Note: the PDK is modified. The flow below ran on IHP SG13G2 with a modified .lib file, in which the cells' delays, pin capacitances and power were randomly rescaled. The results are therefore not those of the original IHP SG13G2. The other PDK files (.lef, .gds, wire RC) are unchanged.

**src/rtl/cmac_block_sequencer_if.sv**
```systemverilog
// Block-fetch bus: BRAM read port plus the valid/ready block channel to the AES-CMAC core.
// master = sequencer side, slave = BRAM/core side.
interface cmac_block_sequencer_if #(
    parameter int ADDR_W = 9,
    parameter int DATA_W = 128
);
    logic              bram_en;
    logic [ADDR_W-1:0] bram_addr;
    logic [DATA_W-1:0] bram_dout;
    logic [DATA_W-1:0] blk_data;
    logic              blk_valid;
    logic              blk_ready;
    logic              blk_last;
    logic              blk_complete;

    modport master (
        output bram_en, bram_addr, blk_data, blk_valid, blk_last, blk_complete,
        input  bram_dout, blk_ready
    );
    modport slave (
        input  bram_en, bram_addr, blk_data, blk_valid, blk_last, blk_complete,
        output bram_dout, blk_ready
    );
endinterface

```
**src/rtl/cmac_block_sequencer.sv**
```systemverilog
// Fetch sequencer: turns a bit length into BRAM block reads and hands masked blocks to the CMAC core.
// Optional build macro CMAC_PAD_EN: apply 10* padding to the final incomplete block.
module cmac_block_sequencer #(
    parameter int ADDR_W    = 9,
    parameter int DATA_W    = 128,
    parameter int LEN_W     = 16,
    parameter int BASE_ADDR = 0,
    parameter int RD_LAT    = 1
) (
    input  logic             clk,
    input  logic             reset,
    input  logic             start,
    input  logic [LEN_W-1:0] len,
    output logic             busy,
    output logic             done,
    output logic             err,
    cmac_block_sequencer_if.master bus
);
    localparam int CNT_W = LEN_W - 6;
    localparam logic [2:0] LAT_M1 = 3'(RD_LAT - 1);
`ifdef CMAC_PAD_EN
    localparam logic [DATA_W-1:0] EMPTY_BLK = {1'b1, {(DATA_W-1){1'b0}}};
`else
    localparam logic [DATA_W-1:0] EMPTY_BLK = '0;
`endif

    typedef enum logic [2:0] {IDLE, ISSUE, WAIT, PRESENT, DONE} state_t;

    state_t            state_q, state_d;
    logic [CNT_W-1:0]  idx_q, idx_d, last_idx_q, last_idx_d;
    logic [6:0]        rem_q, rem_d;
    logic              cmpl_q, cmpl_d;
    logic [2:0]        lat_q, lat_d;
    logic              armed_q;
    logic              bram_en_q, bram_en_d;
    logic [ADDR_W-1:0] bram_addr_q, bram_addr_d;
    logic [DATA_W-1:0] blk_data_q, blk_data_d;
    logic              blk_valid_q, blk_valid_d;
    logic              blk_last_q, blk_last_d;
    logic              blk_complete_q, blk_complete_d;
    logic              busy_q, busy_d, done_q, done_d, err_q, err_d;

    logic [LEN_W:0]    len_rnd;
    logic [CNT_W-1:0]  nblk;
    logic              ovf, fin;
    logic [DATA_W-1:0] shaped;

    function automatic logic [ADDR_W-1:0] addr_of(input logic [CNT_W-1:0] i);
        return ADDR_W'(BASE_ADDR) + ADDR_W'(i);
    endfunction

    assign len_rnd = {1'b0, len} + (LEN_W+1)'(127);
    assign nblk    = (len == '0) ? CNT_W'(1) : len_rnd[LEN_W:7];
    assign ovf     = (32'(BASE_ADDR) + 32'(nblk)) > (32'd1 << ADDR_W);
    assign fin     = (idx_q == last_idx_q);

    // Final block keeps only its rem leading message bits.
    always_comb begin
        shaped = bus.bram_dout;
        if (fin && rem_q != 7'd0) shaped = shaped & ~({DATA_W{1'b1}} >> rem_q);
`ifdef CMAC_PAD_EN
        if (fin && !cmpl_q) shaped = shaped | (EMPTY_BLK >> rem_q);
`endif
    end

    always_comb begin
        state_d        = state_q;
        idx_d          = idx_q;
        last_idx_d     = last_idx_q;
        rem_d          = rem_q;
        cmpl_d         = cmpl_q;
        lat_d          = lat_q;
        bram_en_d      = 1'b0;
        bram_addr_d    = bram_addr_q;
        blk_data_d     = blk_data_q;
        blk_valid_d    = blk_valid_q;
        blk_last_d     = blk_last_q;
        blk_complete_d = blk_complete_q;
        busy_d         = busy_q;
        done_d         = 1'b0;
        err_d          = 1'b0;
        case (state_q)
            IDLE: if (start && armed_q) begin
                if (ovf) begin
                    err_d = 1'b1;
                end else begin
                    busy_d     = 1'b1;
                    idx_d      = '0;
                    last_idx_d = nblk - CNT_W'(1);
                    rem_d      = len[6:0];
                    cmpl_d     = (len != '0) && (len[6:0] == 7'd0);
                    if (len == '0) begin
                        state_d        = PRESENT;
                        blk_data_d     = EMPTY_BLK;
                        blk_valid_d    = 1'b1;
                        blk_last_d     = 1'b1;
                        blk_complete_d = 1'b0;
                    end else begin
                        state_d     = ISSUE;
                        bram_en_d   = 1'b1;
                        bram_addr_d = addr_of('0);
                    end
                end
            end
            ISSUE: begin
                state_d = WAIT;
                lat_d   = LAT_M1;
            end
            WAIT: begin
                if (lat_q == 3'd0) begin
                    state_d        = PRESENT;
                    blk_data_d     = shaped;
                    blk_valid_d    = 1'b1;
                    blk_last_d     = fin;
                    blk_complete_d = fin && cmpl_q;
                end else begin
                    lat_d = lat_q - 3'd1;
                end
            end
            PRESENT: if (bus.blk_ready) begin
                blk_valid_d    = 1'b0;
                blk_last_d     = 1'b0;
                blk_complete_d = 1'b0;
                if (fin) begin
                    state_d = DONE;
                    done_d  = 1'b1;
                    busy_d  = 1'b0;
                end else begin
                    state_d     = ISSUE;
                    idx_d       = idx_q + CNT_W'(1);
                    bram_en_d   = 1'b1;
                    bram_addr_d = addr_of(idx_q + CNT_W'(1));
                end
            end
            DONE:    state_d = IDLE;
            default: state_d = IDLE;
        endcase
    end

    // armed_q blocks a start that coincides with reset release.
    always_ff @(posedge clk or negedge reset) begin
        if (!reset) begin
            state_q        <= IDLE;
            idx_q          <= '0;
            last_idx_q     <= '0;
            rem_q          <= '0;
            cmpl_q         <= 1'b0;
            lat_q          <= '0;
            armed_q        <= 1'b0;
            bram_en_q      <= 1'b0;
            bram_addr_q    <= '0;
            blk_data_q     <= '0;
            blk_valid_q    <= 1'b0;
            blk_last_q     <= 1'b0;
            blk_complete_q <= 1'b0;
            busy_q         <= 1'b0;
            done_q         <= 1'b0;
            err_q          <= 1'b0;
        end else begin
            state_q        <= state_d;
            idx_q          <= idx_d;
            last_idx_q     <= last_idx_d;
            rem_q          <= rem_d;
            cmpl_q         <= cmpl_d;
            lat_q          <= lat_d;
            armed_q        <= 1'b1;
            bram_en_q      <= bram_en_d;
            bram_addr_q    <= bram_addr_d;
            blk_data_q     <= blk_data_d;
            blk_valid_q    <= blk_valid_d;
            blk_last_q     <= blk_last_d;
            blk_complete_q <= blk_complete_d;
            busy_q         <= busy_d;
            done_q         <= done_d;
            err_q          <= err_d;
        end
    end

    assign bus.bram_en      = bram_en_q;
    assign bus.bram_addr    = bram_addr_q;
    assign bus.blk_data     = blk_data_q;
    assign bus.blk_valid    = blk_valid_q;
    assign bus.blk_last     = blk_last_q;
    assign bus.blk_complete = blk_complete_q;
    assign busy             = busy_q;
    assign done             = done_q;
    assign err              = err_q;
endmodule

```
**src/flat_wrapper.sv**
```systemverilog
// flat-port wrapper written by rule: the top's interface ports become plain ports
module cmac_block_sequencer_flat 
#(
    parameter int ADDR_W    = 9,
    parameter int DATA_W    = 128,
    parameter int LEN_W     = 16,
    parameter int BASE_ADDR = 0,
    parameter int RD_LAT    = 1
)
  (clk, reset, start, len, busy, done, err, bus_bram_en, bus_bram_addr, bus_blk_data, bus_blk_valid, bus_blk_last, bus_blk_complete, bus_bram_dout, bus_blk_ready);
  cmac_block_sequencer_if #(.ADDR_W(ADDR_W), .DATA_W(DATA_W)) bus_i ();
  input  logic clk;
  input  logic reset;
  input  logic start;
  input  logic [LEN_W-1:0] len;
  output logic busy;
  output logic done;
  output logic err;
  output wire logic [$bits(bus_i.bram_en)-1:0] bus_bram_en;
  output wire logic [$bits(bus_i.bram_addr)-1:0] bus_bram_addr;
  output wire logic [$bits(bus_i.blk_data)-1:0] bus_blk_data;
  output wire logic [$bits(bus_i.blk_valid)-1:0] bus_blk_valid;
  output wire logic [$bits(bus_i.blk_last)-1:0] bus_blk_last;
  output wire logic [$bits(bus_i.blk_complete)-1:0] bus_blk_complete;
  input wire logic [$bits(bus_i.bram_dout)-1:0] bus_bram_dout;
  input wire logic [$bits(bus_i.blk_ready)-1:0] bus_blk_ready;
  assign bus_bram_en = bus_i.bram_en;
  assign bus_bram_addr = bus_i.bram_addr;
  assign bus_blk_data = bus_i.blk_data;
  assign bus_blk_valid = bus_i.blk_valid;
  assign bus_blk_last = bus_i.blk_last;
  assign bus_blk_complete = bus_i.blk_complete;
  assign bus_i.bram_dout = bus_bram_dout;
  assign bus_i.blk_ready = bus_blk_ready;
  cmac_block_sequencer #(.ADDR_W(ADDR_W), .DATA_W(DATA_W), .LEN_W(LEN_W), .BASE_ADDR(BASE_ADDR), .RD_LAT(RD_LAT)) u_core (.clk(clk), .reset(reset), .start(start), .len(len), .busy(busy), .done(done), .err(err), .bus(bus_i));
endmodule
```
**config.mk**
```make
export PLATFORM = ihp-sg13g2
export DESIGN_NAME = cmac_block_sequencer_flat
export DESIGN_NICKNAME = d
export VERILOG_FILES = /design/src/rtl/cmac_block_sequencer_if.sv /design/src/rtl/cmac_block_sequencer.sv /design/src/flat_wrapper.sv
export SDC_FILE = /design/constraint.sdc
export NUM_CORES = 1
export LEC_CHECK = 0
export BUFFER_PORTS_ARGS = -buffer_cell sg13g2_buf_2
export CAP_MARGIN = 20
export CORE_ASPECT_RATIO = 0.9
export CORE_MARGIN = 20
export CORE_UTILIZATION = 57
export DETAILED_ROUTE_END_ITERATION = 12
export GPL_TIMING_DRIVEN = 0
export LIB_FILES = /design/modified/sg13g2_stdcell_typ_1p20V_25C.lib
export PLACE_DENSITY = 0.95
export RECOVER_POWER = 25
export SLEW_MARGIN = 20
export SYNTH_ARGS = -nofsm -noshare
export SYNTH_HDL_FRONTEND = slang
export SYNTH_SLANG_ARGS = --single-unit
```
**constraint.sdc**
```tcl
create_clock -name clk -period 7.4 [get_ports clk]
set_clock_uncertainty 0.05 [all_clocks]
set_input_delay 1.48 -clock clk [delete_from_list [all_inputs] [get_ports clk]]
set_output_delay 1.48 -clock clk [all_outputs]
set_load 0.1 [all_outputs]
```
**ihp-sg13g2_excerpts/config.mk**
```make
# Excerpt of ihp-sg13g2/config.mk
# The design's config.mk overrides what is set with ?=.
export DONT_USE_CELLS += \
sg13g2_lgcp_1 \
sg13g2_sighold \
sg13g2_slgcp_1 \
sg13g2_dfrbp_2
export MIN_ROUTING_LAYER    ?= Metal2
export MAX_ROUTING_LAYER    ?= Metal5
```
**ihp-sg13g2_excerpts/tech.lef**
```lef
# Excerpt of ihp-sg13g2/lef/sg13g2_tech.lef
LAYER Metal1
  TYPE ROUTING ;
  DIRECTION HORIZONTAL ;
  PITCH 0.42 ;
  WIDTH 0.16 ;
END Metal1
LAYER Metal2
  TYPE ROUTING ;
  DIRECTION VERTICAL ;
  PITCH 0.48 ;
  WIDTH 0.20 ;
END Metal2
LAYER Metal3
  TYPE ROUTING ;
  DIRECTION HORIZONTAL ;
  PITCH 0.42 ;
  WIDTH 0.20 ;
END Metal3
LAYER Metal4
  TYPE ROUTING ;
  DIRECTION VERTICAL ;
  PITCH 0.48 ;
  WIDTH 0.20 ;
END Metal4
LAYER Metal5
  TYPE ROUTING ;
  DIRECTION HORIZONTAL ;
  PITCH 0.42 ;
  WIDTH 0.20 ;
END Metal5
# Excerpt of ihp-sg13g2/lef/sg13g2_stdcell.lef
SITE CoreSite
  CLASS CORE ;
  SIZE 0.48 BY 3.78 ;
END CoreSite
```
**ihp-sg13g2_excerpts/setRC.tcl**
```tcl
# Excerpt of ihp-sg13g2/setRC.tcl
# Resistance in kohm and capacitance in pF, per um of wire. Final timing uses extracted values instead.
set_layer_rc -layer Metal2 -resistance 2.53519E-03 -capacitance 1.69121E-04
set_layer_rc -layer Metal3 -resistance 1.54329E-03 -capacitance 1.82832E-04
set_layer_rc -layer Metal4 -resistance 6.31424E-04 -capacitance 1.66454E-04
set_layer_rc -layer Metal5 -resistance 6.84051E-04 -capacitance 8.57431E-05
set_wire_rc -signal -resistance 2.07259E-03 -capacitance 1.73072E-04
set_wire_rc -clock -resistance 2.48603E-03 -capacitance 1.44812E-04
```
**ihp-sg13g2_excerpts/modified/cells.lib**
```liberty
/* Modified .lib (not the original IHP SG13G2 values) */
/* Excerpt of the modified library that the flow read. It holds, for a selection of cell families,
   the type with the most instances after synthesis of run 1. It also covers part of the worst setup
   path after layout of run 1. Some of that path's arcs have their delay table, with only the index
   points near the path's slews and loads. Of an arc's conditions, only those that set its delay on
   the path are kept. Further tables are examples, with their first few index points only.
   Everything else is left out. */
/* /design/modified/sg13g2_stdcell_typ_1p20V_25C.lib (modified) */
library (sg13g2_stdcell_typ_1p20V_25C) {
  delay_model : table_lookup;
  capacitive_load_unit (1,pf);
  leakage_power_unit : "1pW";
  time_unit : "1ns";
  voltage_unit : "1V";
  nom_voltage : 1.2;
  power_lut_template (POWER_7x7ds1) {
    variable_1 : input_transition_time;
    variable_2 : total_output_net_capacitance;
  }
  lu_table_template (TIMING_DELAY_7x7ds1) {
    variable_1 : input_net_transition;
    variable_2 : total_output_net_capacitance;
  }
  power_lut_template (passive_POWER_7x1ds1) {
    variable_1 : input_transition_time;
  }
  cell (sg13g2_a21o_1) {
    area : 12.7008;
    cell_leakage_power : 128.22;
    pin (X) {
      direction : "output";
      function : "((A1*A2)+B1)";
      timing () {
        related_pin : "A2";
        timing_sense : positive_unate;
        timing_type : combinational;
        when : "!B1";
        cell_fall (TIMING_DELAY_7x7ds1) {
          index_1 ("0.0966, 0.174, 0.3294, 0.6408");
          index_2 ("0.001, 0.0234");
          values ( \
            "0.218795, 0.326924", \
            "0.254898, 0.365311", \
            "0.308777, 0.424246", \
            "0.380924, 0.508402" \
          );
        }
      }
      internal_power () {
        related_pin : "B1";
        rise_power (POWER_7x7ds1) {
          index_1 ("0.0186, 0.0966");
          index_2 ("0.001, 0.0234, 0.039");
          values ( \
            "0.00552708, 0.00589509, 0.00589636", \
            "0.00521222, 0.00552455, 0.00564314" \
          );
        }
      }
    }
    pin (A1) {
      direction : "input";
      capacitance : 0.00345133;
      rise_capacitance : 0.00344167;
      fall_capacitance : 0.00346099;
    }
    pin (A2) {
      direction : "input";
      capacitance : 0.00356532;
      rise_capacitance : 0.00362127;
      fall_capacitance : 0.00350937;
    }
    pin (B1) {
      direction : "input";
      capacitance : 0.00334217;
      rise_capacitance : 0.00342387;
      fall_capacitance : 0.00326048;
    }
  }
  cell (sg13g2_and2_1) {
    area : 9.072;
    cell_leakage_power : 178.893;
    pin (X) {
      direction : "output";
      function : "(A*B)";
      timing () {
        related_pin : "B";
        timing_sense : positive_unate;
        timing_type : combinational;
        cell_fall (TIMING_DELAY_7x7ds1) {
          index_1 ("0.174, 0.3294, 0.6408");
          index_2 ("0.001, 0.0234, 0.039");
          values ( \
            "0.134157, 0.199646, 0.238848", \
            "0.171175, 0.240525, 0.279722", \
            "0.221939, 0.298732, 0.338002" \
          );
        }
      }
    }
    pin (A) {
      direction : "input";
      capacitance : 0.00361044;
      rise_capacitance : 0.00361301;
      fall_capacitance : 0.00360785;
    }
    pin (B) {
      direction : "input";
      capacitance : 0.00360129;
      rise_capacitance : 0.00367709;
      fall_capacitance : 0.00352549;
    }
  }
  cell (sg13g2_buf_1) {
    area : 7.2576;
    cell_leakage_power : 78.3251;
    pin (X) {
      direction : "output";
      function : "A";
    }
    pin (A) {
      direction : "input";
      capacitance : 0.00221812;
      rise_capacitance : 0.00224688;
      fall_capacitance : 0.00218937;
    }
  }
  cell (sg13g2_buf_4) {
    area : 14.5152;
    pin (X) {
      direction : "output";
      function : "A";
      timing () {
        related_pin : "A";
        timing_sense : positive_unate;
        timing_type : combinational;
        cell_fall (TIMING_DELAY_7x7ds1) {
          index_1 ("0.0186, 0.0966, 0.174, 0.3294, 0.6408");
          index_2 ("0.001, 0.0936");
          values ( \
            "0.086798, 0.176038", \
            "0.138785, 0.229426", \
            "0.17309, 0.266631", \
            "0.221905, 0.32218", \
            "0.286408, 0.399657" \
          );
        }
      }
    }
    pin (A) {
      direction : "input";
      capacitance : 0.00362811;
      rise_capacitance : 0.00378202;
      fall_capacitance : 0.00347421;
    }
  }
  cell (sg13g2_dfrbpq_1) {
    area : 48.9888;
    cell_leakage_power : 433.939;
    pin (Q) {
      direction : "output";
      function : "IQ";
      timing () {
        related_pin : "CLK";
        timing_sense : non_unate;
        timing_type : rising_edge;
        cell_rise (TIMING_DELAY_7x7ds1) {
          index_1 ("0.0186, 0.0966, 0.174");
          index_2 ("0.001, 0.0234");
          values ( \
            "0.251662, 0.356705", \
            "0.312152, 0.41812", \
            "0.353479, 0.459253" \
          );
        }
      }
    }
    pin (CLK) {
      direction : "input";
      capacitance : 0.00279738;
      rise_capacitance : 0.00299904;
      fall_capacitance : 0.0025621;
      internal_power () {
        rise_power (passive_POWER_7x1ds1) {
          index_1 ("0.0186, 0.0966");
          values ( \
            "0.00839557, 0.00810198" \
          );
        }
      }
    }
    pin (D) {
      direction : "input";
      capacitance : 0.00143382;
      rise_capacitance : 0.00142363;
      fall_capacitance : 0.00144402;
    }
    pin (RESET_B) {
      direction : "input";
      capacitance : 0.00513753;
      rise_capacitance : 0.00514756;
      fall_capacitance : 0.00512916;
    }
    ff (IQ,IQN) {
      clear : "RESET_B'";
      clocked_on : "CLK";
      next_state : "D";
    }
  }
  cell (sg13g2_inv_1) {
    area : 5.4432;
    cell_leakage_power : 51.6626;
    pin (Y) {
      direction : "output";
      function : "!(A)";
      timing () {
        related_pin : "A";
        timing_sense : negative_unate;
        timing_type : combinational;
        cell_rise (TIMING_DELAY_7x7ds1) {
          index_1 ("0.0186, 0.0966");
          index_2 ("0.001, 0.0234, 0.039");
          values ( \
            "0.0275567, 0.113762, 0.171704", \
            "0.0533768, 0.170688, 0.230938" \
          );
        }
      }
    }
    pin (A) {
      direction : "input";
      capacitance : 0.00286745;
      rise_capacitance : 0.0029192;
      fall_capacitance : 0.00281571;
    }
  }
  cell (sg13g2_mux2_1) {
    area : 18.144;
    cell_leakage_power : 332.558;
    pin (X) {
      direction : "output";
      function : "(!S*A0)+(S*A1)";
      timing () {
        related_pin : "A0";
        timing_sense : positive_unate;
        timing_type : combinational;
        cell_rise (TIMING_DELAY_7x7ds1) {
          index_1 ("0.0186, 0.0966, 0.174");
          index_2 ("0.001, 0.0234");
          values ( \
            "0.104979, 0.198819", \
            "0.152169, 0.246451", \
            "0.184282, 0.27975" \
          );
        }
      }
    }
    pin (A0) {
      direction : "input";
      capacitance : 0.00291958;
      rise_capacitance : 0.00296416;
      fall_capacitance : 0.00287498;
    }
    pin (A1) {
      direction : "input";
      capacitance : 0.00302884;
      rise_capacitance : 0.00307325;
      fall_capacitance : 0.00298444;
    }
    pin (S) {
      direction : "input";
      capacitance : 0.00530283;
      rise_capacitance : 0.00535142;
      fall_capacitance : 0.00525423;
    }
  }
  cell (sg13g2_nand2_1) {
    area : 7.2576;
    cell_leakage_power : 65.8089;
    pin (Y) {
      direction : "output";
      function : "!(A*B)";
      internal_power () {
        related_pin : "B";
        rise_power (POWER_7x7ds1) {
          index_1 ("0.0186, 0.0966");
          index_2 ("0.001, 0.0234, 0.039");
          values ( \
            "0.00164961, 0.00177438, 0.00175351", \
            "0.0015206, 0.00165926, 0.00166365" \
          );
        }
      }
    }
    pin (A) {
      direction : "input";
      capacitance : 0.00409802;
      rise_capacitance : 0.00415725;
      fall_capacitance : 0.00403879;
    }
    pin (B) {
      direction : "input";
      capacitance : 0.00422893;
      rise_capacitance : 0.00439636;
      fall_capacitance : 0.00406148;
    }
  }
  cell (sg13g2_nand4_1) {
    area : 10.8864;
    pin (Y) {
      direction : "output";
      function : "!(A*B*C*D)";
      timing () {
        related_pin : "A";
        timing_sense : negative_unate;
        timing_type : combinational;
        cell_fall (TIMING_DELAY_7x7ds1) {
          index_1 ("0.174, 0.3294");
          index_2 ("0.0234, 0.039");
          values ( \
            "0.484392, 0.682373", \
            "0.580518, 0.788349" \
          );
        }
      }
    }
    pin (A) {
      direction : "input";
      capacitance : 0.00407686;
      rise_capacitance : 0.00412151;
      fall_capacitance : 0.0040322;
    }
    pin (B) {
      direction : "input";
      capacitance : 0.00427468;
      rise_capacitance : 0.00441191;
      fall_capacitance : 0.00413744;
    }
    pin (C) {
      direction : "input";
      capacitance : 0.00430128;
      rise_capacitance : 0.00445656;
      fall_capacitance : 0.004146;
    }
    pin (D) {
      direction : "input";
      capacitance : 0.00425906;
      rise_capacitance : 0.0044322;
      fall_capacitance : 0.00408594;
    }
  }
  cell (sg13g2_nor2_1) {
    area : 7.2576;
    cell_leakage_power : 103.654;
    pin (Y) {
      direction : "output";
      function : "!(A+B)";
    }
    pin (A) {
      direction : "input";
      capacitance : 0.00395288;
      rise_capacitance : 0.00391583;
      fall_capacitance : 0.00398993;
    }
    pin (B) {
      direction : "input";
      capacitance : 0.00379478;
      rise_capacitance : 0.0038906;
      fall_capacitance : 0.00369894;
    }
  }
  cell (sg13g2_nor4_2) {
    area : 21.7728;
    pin (Y) {
      direction : "output";
      function : "!(A+B+C+D)";
      timing () {
        related_pin : "C";
        timing_sense : negative_unate;
        timing_type : combinational;
        cell_rise (TIMING_DELAY_7x7ds1) {
          index_1 ("0.0186, 0.0966");
          index_2 ("0.001, 0.0468, 0.078");
          values ( \
            "0.106128, 0.425147, 0.6391", \
            "0.133591, 0.45545, 0.67005" \
          );
        }
      }
    }
    pin (A) {
      direction : "input";
      capacitance : 0.00748654;
      rise_capacitance : 0.00740006;
      fall_capacitance : 0.00757302;
    }
    pin (B) {
      direction : "input";
      capacitance : 0.00743231;
      rise_capacitance : 0.00740975;
      fall_capacitance : 0.00745485;
    }
    pin (C) {
      direction : "input";
      capacitance : 0.00737368;
      rise_capacitance : 0.0074102;
      fall_capacitance : 0.00733716;
    }
    pin (D) {
      direction : "input";
      capacitance : 0.00719416;
      rise_capacitance : 0.00743428;
      fall_capacitance : 0.00695404;
    }
  }
  cell (sg13g2_o21ai_1) {
    area : 9.072;
    cell_leakage_power : 89.9144;
    pin (Y) {
      direction : "output";
      function : "!((A1+A2)*B1)";
      timing () {
        related_pin : "A1";
        timing_sense : negative_unate;
        timing_type : combinational;
        cell_rise (TIMING_DELAY_7x7ds1) {
          index_1 ("0.0186, 0.0966, 0.174");
          index_2 ("0.001, 0.0234, 0.039");
          values ( \
            "0.100931, 0.337677, 0.499786", \
            "0.143976, 0.386608, 0.549145", \
            "0.171965, 0.428485, 0.591616" \
          );
        }
      }
    }
    pin (A1) {
      direction : "input";
      capacitance : 0.0032704;
      rise_capacitance : 0.00336025;
      fall_capacitance : 0.00318055;
    }
    pin (A2) {
      direction : "input";
      capacitance : 0.00324038;
      rise_capacitance : 0.00342171;
      fall_capacitance : 0.00305905;
    }
    pin (B1) {
      direction : "input";
      capacitance : 0.00311334;
      rise_capacitance : 0.00320063;
      fall_capacitance : 0.00302605;
    }
  }
  cell (sg13g2_or2_1) {
    area : 9.072;
    cell_leakage_power : 129.831;
    pin (X) {
      direction : "output";
      function : "(A+B)";
    }
    pin (A) {
      direction : "input";
      capacitance : 0.00311063;
      rise_capacitance : 0.00309872;
      fall_capacitance : 0.00312252;
    }
    pin (B) {
      direction : "input";
      capacitance : 0.00289437;
      rise_capacitance : 0.00295969;
      fall_capacitance : 0.00282904;
    }
  }
  cell (sg13g2_or3_1) {
    area : 12.7008;
    pin (X) {
      direction : "output";
      function : "(A+B+C)";
      timing () {
        related_pin : "B";
        timing_sense : positive_unate;
        timing_type : combinational;
        cell_fall (TIMING_DELAY_7x7ds1) {
          index_1 ("0.0186, 0.0966");
          index_2 ("0.001, 0.0234");
          values ( \
            "0.122983, 0.19497", \
            "0.150021, 0.222266" \
          );
        }
      }
    }
    pin (A) {
      direction : "input";
      capacitance : 0.00326873;
      rise_capacitance : 0.00328206;
      fall_capacitance : 0.00325541;
    }
    pin (B) {
      direction : "input";
      capacitance : 0.00318481;
      rise_capacitance : 0.00323112;
      fall_capacitance : 0.00313851;
    }
    pin (C) {
      direction : "input";
      capacitance : 0.00302788;
      rise_capacitance : 0.00314923;
      fall_capacitance : 0.00290654;
    }
  }
  cell (sg13g2_tiehi) {
    area : 7.2576;
    cell_leakage_power : 45.2916;
    pin (L_HI) {
      direction : "output";
      function : "1";
    }
  }
  cell (sg13g2_xnor2_1) {
    area : 14.5152;
    cell_leakage_power : 196.715;
    pin (Y) {
      direction : "output";
      function : "!(A^B)";
      timing () {
        related_pin : "A";
        timing_sense : non_unate;
        timing_type : combinational;
        cell_rise (TIMING_DELAY_7x7ds1) {
          index_1 ("0.0186, 0.0966");
          index_2 ("0.001, 0.0234, 0.039");
          values ( \
            "0.0924734, 0.316906, 0.46979", \
            "0.139294, 0.371591, 0.525094" \
          );
        }
      }
    }
    pin (A) {
      direction : "input";
      capacitance : 0.00736454;
      rise_capacitance : 0.00740802;
      fall_capacitance : 0.00732107;
    }
    pin (B) {
      direction : "input";
      capacitance : 0.00666569;
      rise_capacitance : 0.00669359;
      fall_capacitance : 0.00663778;
    }
  }
}
```
# results with the modified .lib
## Word-level counts from Yosys, hierarchy flattened

Index checks and enable logic that the tools add are counted.

- Order comparisons: 1
- Equal/unequal tests: 13
- Reduce and logical (&&, ||, !) cells: 22
- Multiplexer cells: 57
- Bitwise operators: 3
- $add $sub $neg: 4
- Shifts and indexed selects: 1

Operators with widths:

| kind | count |
|---|---|
| 2-to-1 mux 128 bit | 5 |
| case mux 128 bit (2 select lines) | 1 |
| bitwise AND 128 bit | 1 |
| NOT 128 bit | 1 |
| >> shifter 128 x 7 -> 128 bit (first input constant) | 1 |
| 2-to-1 mux 10 bit | 5 |
| 2-to-1 mux 9 bit | 5 |
| 2-to-1 mux 1 bit | 25 |
| case mux 10 bit (2 select lines) | 1 |
| 2-to-1 mux 3 bit | 6 |
| case mux 9 bit (2 select lines) | 1 |
| adder 16 x 7 -> 17 bit (second input constant) | 1 |
| logical NOT 16 bit | 1 |
| nonzero test 16 bit | 1 |
| AND reduction 5 bit | 3 |
| case mux 3 bit (4 select lines) | 1 |
| AND reduction 6 bit | 2 |
| adder 10 x 1 -> 10 bit (second input constant) | 1 |
| equality test 10 bit | 1 |
| > comparator 10 bit (second input constant) | 1 |
| inequality test 2 bit (second input constant) | 5 |
| subtractor 10 x 1 -> 10 bit (second input constant) | 1 |
| case mux 1 bit (3 select lines) | 3 |
| inequality test 2 x 1 -> 1 bit (second input constant) | 4 |
| 16 further kinds | 24 |

- Bits in registers: 179
- Output and inout port bits: 144
- Bits of input ports: 148
- Word-level logic and storage cells: 117

## Longest topological paths before layout

Gate-level depths: netlist of run 1.

- Depth after elaboration: 6
- Gate-level depth with buffers: 9
- Mapped depth without buffers: 5

## Least setup slack after synthesis of run 1

No wires, ideal clock.

- Kind: in2reg
- From: input port len[11]
- To: register u_core.blk_data_q[101], in the netlist u_core.bus.blk_data[101]
- Data arrival time: 3.255 ns
- Data required time: 7.139 ns
- Cell stages on the path: 8
- Slack: 3.884 ns
- Library setup time: 0.211 ns
- Cell sequence: or3_1 > buf_2 > nor4_2 > nand4_1 > and2_1 > buf_4 > buf_4 > a21o_1

- Word-level cells in the longest chain between the ends: 5

RTL lines:

| item | line | text |
|---|---|---|
| from (decl) | flat_wrapper.sv:15 | `input logic [LEN_W-1:0] len;` |
| adder 16 x 7 -> 17 bit / logical NOT 16 bit (equally long branches) | cmac_block_sequencer.sv:52, cmac_block_sequencer.sv:53, cmac_block_sequencer.sv:92 |  |
| 2-to-1 mux 10 bit | cmac_block_sequencer.sv:53 | `assign nblk = (len == '0) ? CNT_W'(1) : len_rnd[LEN_W:7];` |
| > comparator 10 bit | cmac_block_sequencer.sv:54 | `assign ovf = (32'(BASE_ADDR) + 32'(nblk)) > (32'd1 << ADDR_W);` |
| inequality test 2 bit (no source line) | n/a |  |
| AND reduction 5 bit (no source line) (*) | n/a |  |
| to (signal assigned) | cmac_block_sequencer.sv:169 | `blk_data_q <= blk_data_d;` |
| to (decl) | cmac_block_sequencer.sv:37 | `logic [DATA_W-1:0] blk_data_q, blk_data_d;` |

Every way passes the cells marked *; elsewhere a longest branch is shown, timed or not.
A chain may end at the register's enable or synchronous reset.

## Worst setup path in the final report of run 1

- From: input port len[9]
- To: register u_core.blk_data_q[31], in the netlist u_core.bus.blk_data[31]

Same word-level chain as after synthesis.

## Use of the excerpt's cells after synthesis of run 1

Instances and area:

| library cell | count | area of all instances (sq um) |
|---|---|---|
| dfrbpq_1 | 177 | 8671.0 |
| nand2_1 | 148 | 1074.1 |
| a21o_1 | 108 | 1371.7 |
| o21ai_1 | 107 | 970.7 |
| buf_1 | 65 | 471.7 |
| inv_1 | 39 | 212.3 |
| nor2_1 | 32 | 232.2 |
| and2_1 | 28 | 254.0 |
| buf_4 | 12 | 174.2 |
| nand4_1 | 12 | 130.6 |
| xnor2_1 | 11 | 159.7 |
| or2_1 | 10 | 90.7 |
| mux2_1 | 7 | 127.0 |
| nor4_2 | 5 | 108.9 |
| or3_1 | 4 | 50.8 |
| tiehi | 1 | 7.3 |
| other types (20) | 283 | 3077.0 |
| all cells | 1049 | 17183.9 |

## Worst setup path after layout of run 1, arc by arc

With extracted wires. A load is pins plus wire; the timer also models wire resistance, so a delay can differ from the table's value at that load.

- Kind: in2reg
- Input arrival: 1.4800 ns

Arcs:

| library cell | timing arc | transitions | input wire delay (ns) | input transition (ns) | fanout | load (pF) | arc delay (ns) |
|---|---|---|---|---|---|---|---|
| buf_2 | A -> X | fall -> fall | 0.0000 | 0.0001 | 4 | 0.0239 | 0.1154 |
| or3_1 | B -> X | fall -> fall | 0.0002 | 0.0665 | 1 | 0.0039 | 0.1489 |
| buf_2 | A -> X | fall -> fall | 0.0000 | 0.0350 | 6 | 0.0331 | 0.1553 |
| nor4_2 | C -> Y | fall -> rise | 0.0004 | 0.0870 | 2 | 0.0138 | 0.2200 |
| buf_1 | A -> X | rise -> rise | 0.0002 | 0.2015 | 8 | 0.0494 | 0.3458 |
| nand4_1 | A -> Y | rise -> fall | 0.0005 | 0.2864 | 3 | 0.0264 | 0.5927 |
| and2_1 | B -> X | fall -> fall | 0.0007 | 0.5366 | 2 | 0.0176 | 0.2596 |
| buf_4 | A -> X | fall -> fall | 0.0004 | 0.0818 | 3 | 0.0275 | 0.1546 |
| buf_1 | A -> X | fall -> fall | 0.0001 | 0.0502 | 8 | 0.0604 | 0.2823 |
| buf_4 | A -> X | fall -> fall | 0.0026 | 0.2654 | 3 | 0.0177 | 0.2193 |
| buf_1 | A -> X | fall -> fall | 0.0001 | 0.0530 | 8 | 0.0499 | 0.2528 |
| a21o_1 | A2 -> X | fall -> fall | 0.0007 | 0.2204 | 1 | 0.0086 | 0.3089 |

- Data arrival time: 4.5415 ns
- Data required time: 7.6936 ns
- Slack: 3.1522 ns

# results with the modified .lib
==> results.txt, run 1 <==
run status: finished with violations
violated checks: fanout limit
DP Wirelength: 42.7 mm
area share of the leading cell type in the synthesized netlist: 0.505
drt drc: 0
hold crit path type: reg -> reg
ratio of final minimum period to clock period: 0.574
number of vias per cell: 6.97
final total negative setup slack: 0 ns
cell chosen for the clock root: buf_8
most common cell after layout, fill and taps aside: buf_2
GRT Util Overall: 0.158
upper clock frequency limit: 235 MHz
CP endpoint kind: flip-flop
Reg2Reg Depth: 8
final period demand of the worst path: 4.25 ns
worst skew pair latency: 0.55 ns
Worst-Margin Slew: 0.740 ns
dominant cell type by area after synthesis: dfrbpq_1
via count of the first global-routing pass: 10200
number of nets at the end of the flow: 1635
pin count of the biggest net entering global routing: 17
Port Buffers: 289
Die Span Y: 205 um
number of gates resized after cts: 0
sinks on the clock net: 177
total routed wirelength: 55.8 mm
Leakage: 0.493 uW
residual antenna-violating net count after detailed routing: 0
Register-to-Register Setup Slack: 3.59 ns
die outline width: 223 um
Max-Slew Margin vs Limit: 0.705
area of combinational cells with multiple inputs: 7290 sq um
Setup crit start kind: primary input
share of final-layout standard cells stronger than drive strength 1: 0.276
RSZ-0062 raised after global routing: false
sequential share of the synthesized area: 0.505
Worst-path clk slew: 0.04 ns
main flop type after synthesis: dfrbpq_1
Cell variety after synth: 36
total number of placement rows: 42
top post-synthesis cells by area: dfrbpq_1, a21o_1, nand2_1
Post-CTS Hold Fix Bufs: 0
grt ovf: 0
area of the die: 45700 sq um
CTS tree: built
power density of the placed cells: 232 nW/um^2
initial antenna violation count: 0
CP max FO: 8
placeable core area: 29000 sq um
initial drt markers: 1141
Hold Crit Depth: 2
count of buffers added by post-CTS timing repair for setup: 0
worst slack, placed: 2.67 ns
post-synthesis sequential element count: 177
top library cells by usage in the layout, fill and taps aside: buf_2, dfrbpq_1, buf_1
mapped cell area: 17200 sq um
count of pins on the block boundary: 292
number of inserted diodes: 0
Clock Tree Buf Depth: 3
Yosys warning total: 1
WP data arrival: 4.54 ns
deepest level of the CTS H-tree: 5
Inserted Clock Buffers: 49
tap cell count: 0
number of max-fanout violations in the final report: 1
effective utilization at floorplan: 0.593
final hold violations: 0
count of filler cells inserted in the layout: 1126
category of the most critical setup path: in -> reg
required time of the critical path: 7.69 ns
Pins Over Slew Limit: 0
maximum ir drop on the vdd rail: 8.85 mV
final worst slack: 3.15 ns
number of search-and-repair iterations in the first detailed-routing pass: 5
detail-routed net length per standard cell: 37.2 um
synthesized netlist cell count: 1049
number of setup violations in the final report: 0
count of vias placed by the detailed router: 10500
layout-stage area growth over the synthesis result: 28.6%
Avg Cell Area, Syn: 16.4 sq um
Net Count, Synth: 1197
MaxCap Viol Count: 0
register area: 8670 sq um
wire length of the first global-routing pass: 80.4 mm
weighted congestion reported at the end of routability-driven placement: 0.605
[worst max-delay path: stages]
cell and delay (ns):
buf_2 0.12, or3_1 0.15, buf_2 0.16, nor4_2 0.22
buf_1 0.35, nand4_1 0.59, and2_1 0.26, buf_4 0.15
buf_1 0.28, buf_4 0.22, buf_1 0.25, a21o_1 0.31
[cell families after synthesis]
logic type	share of synthesized area
and+or+nand+nor	0.185
AOI/OAI and AO/OA	0.213
DFF	0.505
buffers and inverters	0.0701
xor gates and xnor gates	0.0186
muxes	0.00739
other	0.000845
[worst paths after layout]
check / start / endpoint
max in group asynchronous: reset / u_core.bus.blk_data[38]$_DFFE_PN0P_
hold / removal: u_core.bus.blk_data[0]$_DFFE_PN0P_ / u_core.bus.blk_data[0]$_DFFE_PN0P_
hold reg to reg: u_core.bus.blk_data[0]$_DFFE_PN0P_ / u_core.bus.blk_data[0]$_DFFE_PN0P_
setup / recovery: len[9] / u_core.bus.blk_data[31]$_DFFE_PN0P_
min in group asynchronous: reset / u_core.rem_q[2]$_DFFE_PN0P_
setup reg to reg: u_core.idx_q[4]$_DFFE_PN0P_ / u_core.bus.blk_data[81]$_DFFE_PN0P_
[layer usage]
layer / vias to the layer above / routed length [um] / part of all wire / global-route usage
Metal1: 4650 / - / - / -
Metal2: 4937 / 24800 / 0.44 / 0.369
Metal3: 810 / 24800 / 0.44 / 0.251
Metal4: 61 / 5670 / 0.10 / 0.0204
Metal5: - / 534 / 0.0096 / 0.00232
[registers in the layout, summed over array words and instances (netlist names)]
signal / flops
u_core.bus.blk_complete: 1
u_core.busy: 1
u_core.bus.blk_valid: 1
u_core.bus.blk_last: 1
u_core.bus.blk_data: 128
u_core.bus.bram_en: 1
u_core.rem_q: 7
u_core.armed_q: 1
u_core.idx_q: 10
u_core.last_idx_q: 9
u_core.lat_q: 3
u_core.cmpl_q: 1
u_core.bus.bram_addr: 9
u_core.done: 1
u_core.state_q: 3
[cells in the mapped netlist, drive strengths merged (5+ instances only)]
cell and count:
xor2 11, dfrbpq 177, mux2 7, nor3 26
nor2 32, and4 5, a21oi 109, xnor2 11
nor4 14, nand4 12, nand3 66, nand2 149
inv 39, and2 28, nand2b 10, o21ai 107
a22oi 7, a21o 108, or2 10, buf 100
[through the flow]
stage                     utilization  power, uW  cell area [sq um]  std cells  hold slack [ns]
after CTS                       0.763       5070              22100       1500            0.452
final                           0.763       5130              22100       1500            0.456
after detailed placement        0.709       4180              20500       1436            0.432
after global placement          0.684       4060              19800       1338            0.419
after floorplan                     -       3490              17200       1049            0.424
after global routing            0.763       5280              22100       1500            0.468
[power by group]
group,internal (uW),switching (uW),total (uW)
clock network,540,329,869
registers,1410,149,1560
logic,525,2170,2700
[final cells by class]
class / instances / area share
clock buffers: 49 / 0.0681
repair buffers: 387 / 0.151
clock inverters: 15 / 0.00369
tie cells: 2 / 0.000657
multi-input cells: 731 / 0.330
plain buffers: 100 / 0.0449
inverters: 39 / 0.00961
flip-flops and latches: 177 / 0.392
Power figures use the tool's default switching activity.
==> inputs of run 2 (changes only) <==
--- a/config.mk
+++ b/config.mk
@@ -9,11 +9,11 @@
 export CAP_MARGIN = 20
 export CORE_ASPECT_RATIO = 0.9
 export CORE_MARGIN = 20
-export CORE_UTILIZATION = 57
+export CORE_UTILIZATION = 48
 export DETAILED_ROUTE_END_ITERATION = 12
 export GPL_TIMING_DRIVEN = 0
 export LIB_FILES = /design/modified/sg13g2_stdcell_typ_1p20V_25C.lib
-export PLACE_DENSITY = 0.95
+export PLACE_DENSITY = 0.89
 export RECOVER_POWER = 25
 export SLEW_MARGIN = 20
 export SYNTH_ARGS = -nofsm -noshare
==> constraint.sdc (replaced) <==
create_clock -name clk -period 3.4 [get_ports clk]
set_clock_uncertainty 0.05 [all_clocks]
set_input_delay 0.68 -clock clk [delete_from_list [all_inputs] [get_ports clk]]
set_output_delay 0.68 -clock clk [all_outputs]
set_load 0.1 [all_outputs]
# results with the modified .lib
==> results.txt, run 2 (synthesis results as in run 1) <==
total routed wirelength: 54.5 mm
power density of the placed cells: 500 nW/um^2
pin count of the biggest net entering global routing: 17
upper clock frequency limit: 308 MHz
via count of the first global-routing pass: 9768
placeable core area: 34600 sq um
MaxCap Viol Count: 0
Reg2Reg Depth: 12
final period demand of the worst path: 3.25 ns
weighted congestion reported at the end of routability-driven placement: 0.614
grt ovf: 0
WP data arrival: 3.49 ns
most common cell after layout, fill and taps aside: buf_2
Worst-Margin Slew: 0.686 ns
ratio of final minimum period to clock period: 0.955
max FFs per register: 128
share of final-layout standard cells stronger than drive strength 1: 0.284
required time of the critical path: 3.64 ns
final hold violations: 0
CTS tree: built
DP Wirelength: 44.4 mm
Pins Over Slew Limit: 0
hold crit path type: in -> reg
drt drc: 0
Register-to-Register Setup Slack: 0.15 ns
number of nets at the end of the flow: 1640
Setup crit start kind: flip-flop
residual antenna-violating net count after detailed routing: 0
run status: finished with violations
maximum ir drop on the vdd rail: 8.43 mV
CP max FO: 8
category of the most critical setup path: reg -> reg
die outline width: 239 um
number of inserted diodes: 0
effective utilization at floorplan: 0.496
Worst-path clk slew: 0.04 ns
area of the die: 52600 sq um
initial antenna violation count: 0
number of vias per cell: 6.55
number of setup violations in the final report: 0
Port Buffers: 289
placed cells: 1437
Die Span Y: 220 um
worst skew pair latency: 0.54 ns
Clock Tree Buf Depth: 3
layout-stage area growth over the synthesis result: 29.1%
Post-CTS Hold Fix Bufs: 0
top library cells by usage in the layout, fill and taps aside: buf_2, dfrbpq_1, buf_1
RSZ-0062 raised after global routing: true
worst setup path startpoint: u_core.state_q[2]$_DFFE_PN0P_
Leakage: 0.748 uW
total number of placement rows: 46
GRT Util Overall: 0.133
detail-routed net length per standard cell: 36.2 um
CP endpoint kind: flip-flop
number of max-fanout violations in the final report: 1
Inserted Clock Buffers: 49
count of vias placed by the detailed router: 9856
tap cell count: 0
sinks on the clock net: 177
final total negative setup slack: 0 ns
Final Non-Filler Cells: 1505
deepest level of the CTS H-tree: 5
number of search-and-repair iterations in the first detailed-routing pass: 5
initial drt markers: 666
Max-Slew Margin vs Limit: 0.726
violated checks: fanout limit
Critical Path End: u_core.bus.blk_data[57]$_DFFE_PN0P_
critical register-to-register path startpoint: u_core.state_q[2]$_DFFE_PN0P_
cell chosen for the clock root: buf_8
wire length of the first global-routing pass: 77.7 mm
endpoint of the worst-slack reg-to-reg timing path: u_core.bus.blk_data[57]$_DFFE_PN0P_
count of pins on the block boundary: 292
-- run 2: cell types whose count changed in the layout (fill, tap and decap cells not counted), sizes merged --
cell | before | now
buf | 536 | 541
-- run 2: worst min path at each step --
| stage | startpoint | end | slack, ns | cells after the start |
|---|---|---|---|---|
| 3_5_place_dp | u_core.bus.blk_data[64]$_DFFE_PN0P_ | u_core.bus.blk_data[64]$_DFFE_PN0P_ | 0.43 | 2 |
| 5_1_grt | bus_bram_dout[17] | u_core.bus.blk_data[17]$_DFFE_PN0P_ | 0.33 | 3 |
| 3_3_place_gp | u_core.bus.blk_data[127]$_DFFE_PN0P_ | u_core.bus.blk_data[127]$_DFFE_PN0P_ | 0.42 | 2 |
| 2_1_floorplan | u_core.lat_q[2]$_DFFE_PN0P_ | u_core.lat_q[2]$_DFFE_PN0P_ | 0.42 | 2 |
| 4_1_cts | bus_bram_dout[17] | u_core.bus.blk_data[17]$_DFFE_PN0P_ | 0.33 | 3 |
| 6_report | bus_bram_dout[17] | u_core.bus.blk_data[17]$_DFFE_PN0P_ | 0.36 | 3 |
-- run 2: worst max-delay path: stages (launching register included) --
cell,delay (ns)
dfrbpq_1,0.28
buf_2,0.13
buf_1,0.26
inv_1,0.27
a21o_1,0.33
nand4_1,0.21
buf_1,0.21
buf_4,0.19
buf_2,0.22
buf_4,0.21
buf_1,0.28
nand3_1,0.24
o21ai_1,0.12
-- run 2: power breakdown --
group          total [uW]  switching, uW  internal [uW]
Clock                1880            704           1170
Sequential           3390            314           3070
Combinational        5830           4680           1150
Total               11100           5700           5400
-- run 2: final cells by class --
type,count,area (sq um)
multi-input cells,731,7320
repair buffers,392,3400
fillers,1697,12400
inverters,39,212
tie cells,2,14.5
flip-flops and latches,177,8670
clock buffers,49,1500
clock inverters,15,81.6
plain buffers,100,992
-- run 2: stage by stage --
step           hold slack, ns  power (uW)  setup slack [ns]  instance area (sq um)  utilization
2_1_floorplan           0.424        7590             0.684                  17200            -
3_3_place_gp            0.420        8880             -1.05                  19800        0.572
3_5_place_dp            0.426        9130            -0.541                  20500        0.593
4_1_cts                 0.326       11000          0.000441                  22100        0.639
5_1_grt                 0.330       11500           -0.0368                  22200        0.641
6_report                0.364       11100             0.152                  22200        0.641
-- run 2: what timing repair did --
action	CTS	global route
setup buffers	2	2
resized for setup	2	9
pin swaps	2	3
cloned	0	0
setup endpoints to repair	60	91
-- run 2: metal layers --
layer   vias to the layer above  GRT usage  wire length [um]
Metal1                     4650          -                 -
Metal5                        -    0.00144               297
Metal2                     4726      0.310             25300
Metal3                      464      0.222             25700
Metal4                       16    0.00856              3090
==> inputs of run 3 (changes only) <==
--- a/config.mk
+++ b/config.mk
@@ -9,11 +9,13 @@
 export CAP_MARGIN = 20
 export CORE_ASPECT_RATIO = 0.9
 export CORE_MARGIN = 20
-export CORE_UTILIZATION = 48
+export CORE_UTILIZATION = 49
+export CTS_BUF_LIST = sg13g2_buf_8
+export CTS_CLUSTER_SIZE = 8
 export DETAILED_ROUTE_END_ITERATION = 12
 export GPL_TIMING_DRIVEN = 0
 export LIB_FILES = /design/modified/sg13g2_stdcell_typ_1p20V_25C.lib
-export PLACE_DENSITY = 0.89
+export PLACE_DENSITY = 0.9
 export RECOVER_POWER = 25
 export SLEW_MARGIN = 20
 export SYNTH_ARGS = -nofsm -noshare
# results with the modified .lib
==> results.txt, run 3 (synthesis results as in run 1) <==
tap cell count: 0
total routed wirelength: 54.1 mm
GRT Util Overall: 0.135
slowest cell on the critical path: a21o_1
Metal3 WL: 24.9 mm
ratio of final minimum period to clock period: 0.969
final period demand of the worst path: 3.30 ns
max FFs per register: 128
Port Buffers: 289
run status: finished with violations
number of inserted diodes: 0
CTS tree: built
Hold Crit Depth: 2
RSZ-0062 raised after global routing: true
worst setup path startpoint: u_core.idx_q[4]$_DFFE_PN0P_
Inserted Clock Buffers: 49
Critical Path End: u_core.bus.blk_data[49]$_DFFE_PN0P_
final hold violations: 0
grt ovf: 0
Metal2 WL: 25.1 mm
number of max-fanout violations in the final report: 1
initial drt markers: 778
fraction of the core area covered by cells at the end of the flow: 0.637
Leakage: 0.730 uW
sinks on the clock net: 177
clock network fraction of total power: 0.143
weighted congestion reported at the end of routability-driven placement: 0.603
number of vias per cell: 6.66
Register-to-Register Setup Slack: 0.10 ns
layout-stage area growth over the synthesis result: 26.9%
share of final-layout standard cells stronger than drive strength 1: 0.268
Die Span Y: 218 um
crit-path most repeated cell: buf_1
CP endpoint kind: flip-flop
fraction of power spent switching nets: 0.525
effective utilization at floorplan: 0.502
top library cells by usage in the layout, fill and taps aside: buf_2, buf_1, dfrbpq_1
category of the most critical setup path: reg -> reg
Clock Tree Buf Depth: 3
Placed Instance Area: 20500 sq um
violated checks: fanout limit
hold crit path type: reg -> reg
Post-CTS Hold Fix Bufs: 0
worst skew pair latency: 0.45 ns
required time of the critical path: 3.58 ns
deepest level of the CTS H-tree: 5
Seq pwr share: 0.316
Power Internal: 5080 uW
Max-Slew Margin vs Limit: 0.677
Comb power frac: 0.541
power density of the placed cells: 491 nW/um^2
count of pins on the block boundary: 292
via count of the first global-routing pass: 9882
upper clock frequency limit: 303 MHz
drt drc: 0
final total negative setup slack: 0 ns
critical register-to-register path startpoint: u_core.idx_q[4]$_DFFE_PN0P_
Worst-path clk slew: 0.04 ns
Reg2Reg Depth: 10
number of nets at the end of the flow: 1640
area of the die: 51700 sq um
number of setup violations in the final report: 0
placed cells: 1437
net switching power figure: 5630 uW
initial antenna violation count: 0
Pins Over Slew Limit: 0
Worst-Margin Slew: 0.810 ns
Metal4 Wirelength: 4.04 mm
number of search-and-repair iterations in the first detailed-routing pass: 5
crit path cell chain: buf_16 -> xnor2_1 -> and4_1 -> buf_1 -> and4_1 -> buf_1 -> buf_2 -> buf_1 -> a21o_1 -> o21ai_1
maximum ir drop on the vdd rail: 10.3 mV
cell chosen for the clock root: buf_8
residual antenna-violating net count after detailed routing: 0
detail-routed net length per standard cell: 35.9 um
MaxCap Viol Count: 0
DP Wirelength: 43.3 mm
wire length of the first global-routing pass: 78.1 mm
cell area after layout: 21800 sq um
Final Non-Filler Cells: 1505
pin count of the biggest net entering global routing: 17
placeable core area: 34200 sq um
most common cell after layout, fill and taps aside: buf_2
die outline width: 237 um
Setup crit start kind: flip-flop
count of vias placed by the detailed router: 10000
crit-path max cell delay: 0.50 ns
WP data arrival: 3.47 ns
CP max FO: 8
endpoint of the worst-slack reg-to-reg timing path: u_core.bus.blk_data[49]$_DFFE_PN0P_
total number of placement rows: 46
run 3: cell count changes in the layout (fill, tap and decap cells not counted), moves of 2 or more:
cell	delta
a21oi_1	-2
a21oi_2	+2
buf_1	+28
buf_16	-16
buf_2	-28
buf_8	+16
nand2_1	-2
nand2_2	+2
run 3: worst min-delay path by stage:
stage / start / endpoint / slack, ns
after CTS: bus_bram_dout[106] / u_core.bus.blk_data[106]$_DFFE_PN0P_ / 0.43
after global routing: bus_bram_dout[34] / u_core.bus.blk_data[34]$_DFFE_PN0P_ / 0.42
after global placement: u_core.bus.blk_data[104]$_DFFE_PN0P_ / u_core.bus.blk_data[104]$_DFFE_PN0P_ / 0.42
final: u_core.bus.blk_data[104]$_DFFE_PN0P_ / u_core.bus.blk_data[104]$_DFFE_PN0P_ / 0.45
after floorplan: u_core.lat_q[2]$_DFFE_PN0P_ / u_core.lat_q[2]$_DFFE_PN0P_ / 0.42
after detailed placement: u_core.bus.blk_data[0]$_DFFE_PN0P_ / u_core.bus.blk_data[0]$_DFFE_PN0P_ / 0.43
run 3: repair_timing:
item	in CTS	in global routing
pin swaps	3	0
setup endpoints to repair	64	82
setup buffers	5	0
gates resized for setup	5	8
run 3: critical path, delay by kind of cell, from the launching register on:
kind            cells  cell delay [ns]
flops               1             0.35
xor+xnor            1             0.26
simple gates        2             0.54
compound gates      2             0.67
buf+inv             5             1.20
run 3: final cells by class:
cell class              count  area [sq um]
inverters                  39           214
multi-input cells         731          7320
repair buffers            393          3360
tie cells                   2          14.5
flip-flops and latches    177          8670
plain buffers              99           985
clock buffers              49          1160
clock inverters            15          81.6
fillers                  1731         12400
run 3: stage by stage:
step / total power (uW) / hold slack, ns / setup slack [ns]
after detailed placement: 9090 / 0.426 / -0.487
after global routing: 11100 / 0.418 / -0.0197
after floorplan: 7590 / 0.424 / 0.684
after CTS: 10600 / 0.431 / 0.0655
final: 10700 / 0.446 / 0.104
after global placement: 8880 / 0.420 / -1.07
run 3: layer usage:
layer   global-route usage  share of wire
Metal5                   0         0.0018
Metal4             0.00747          0.075
Metal3               0.222           0.46
Metal2               0.321           0.46
run 3: power by group through the flow:
stage          clock (uW)  sequential (uW)  combinational (uW)
6_report             1540             3380                5790
4_1_cts              1530             3380                5740
3_3_place_gp            0             3380                5500
3_5_place_dp            0             3390                5700
2_1_floorplan           0             5830                1750
5_1_grt              1620             3430                6060
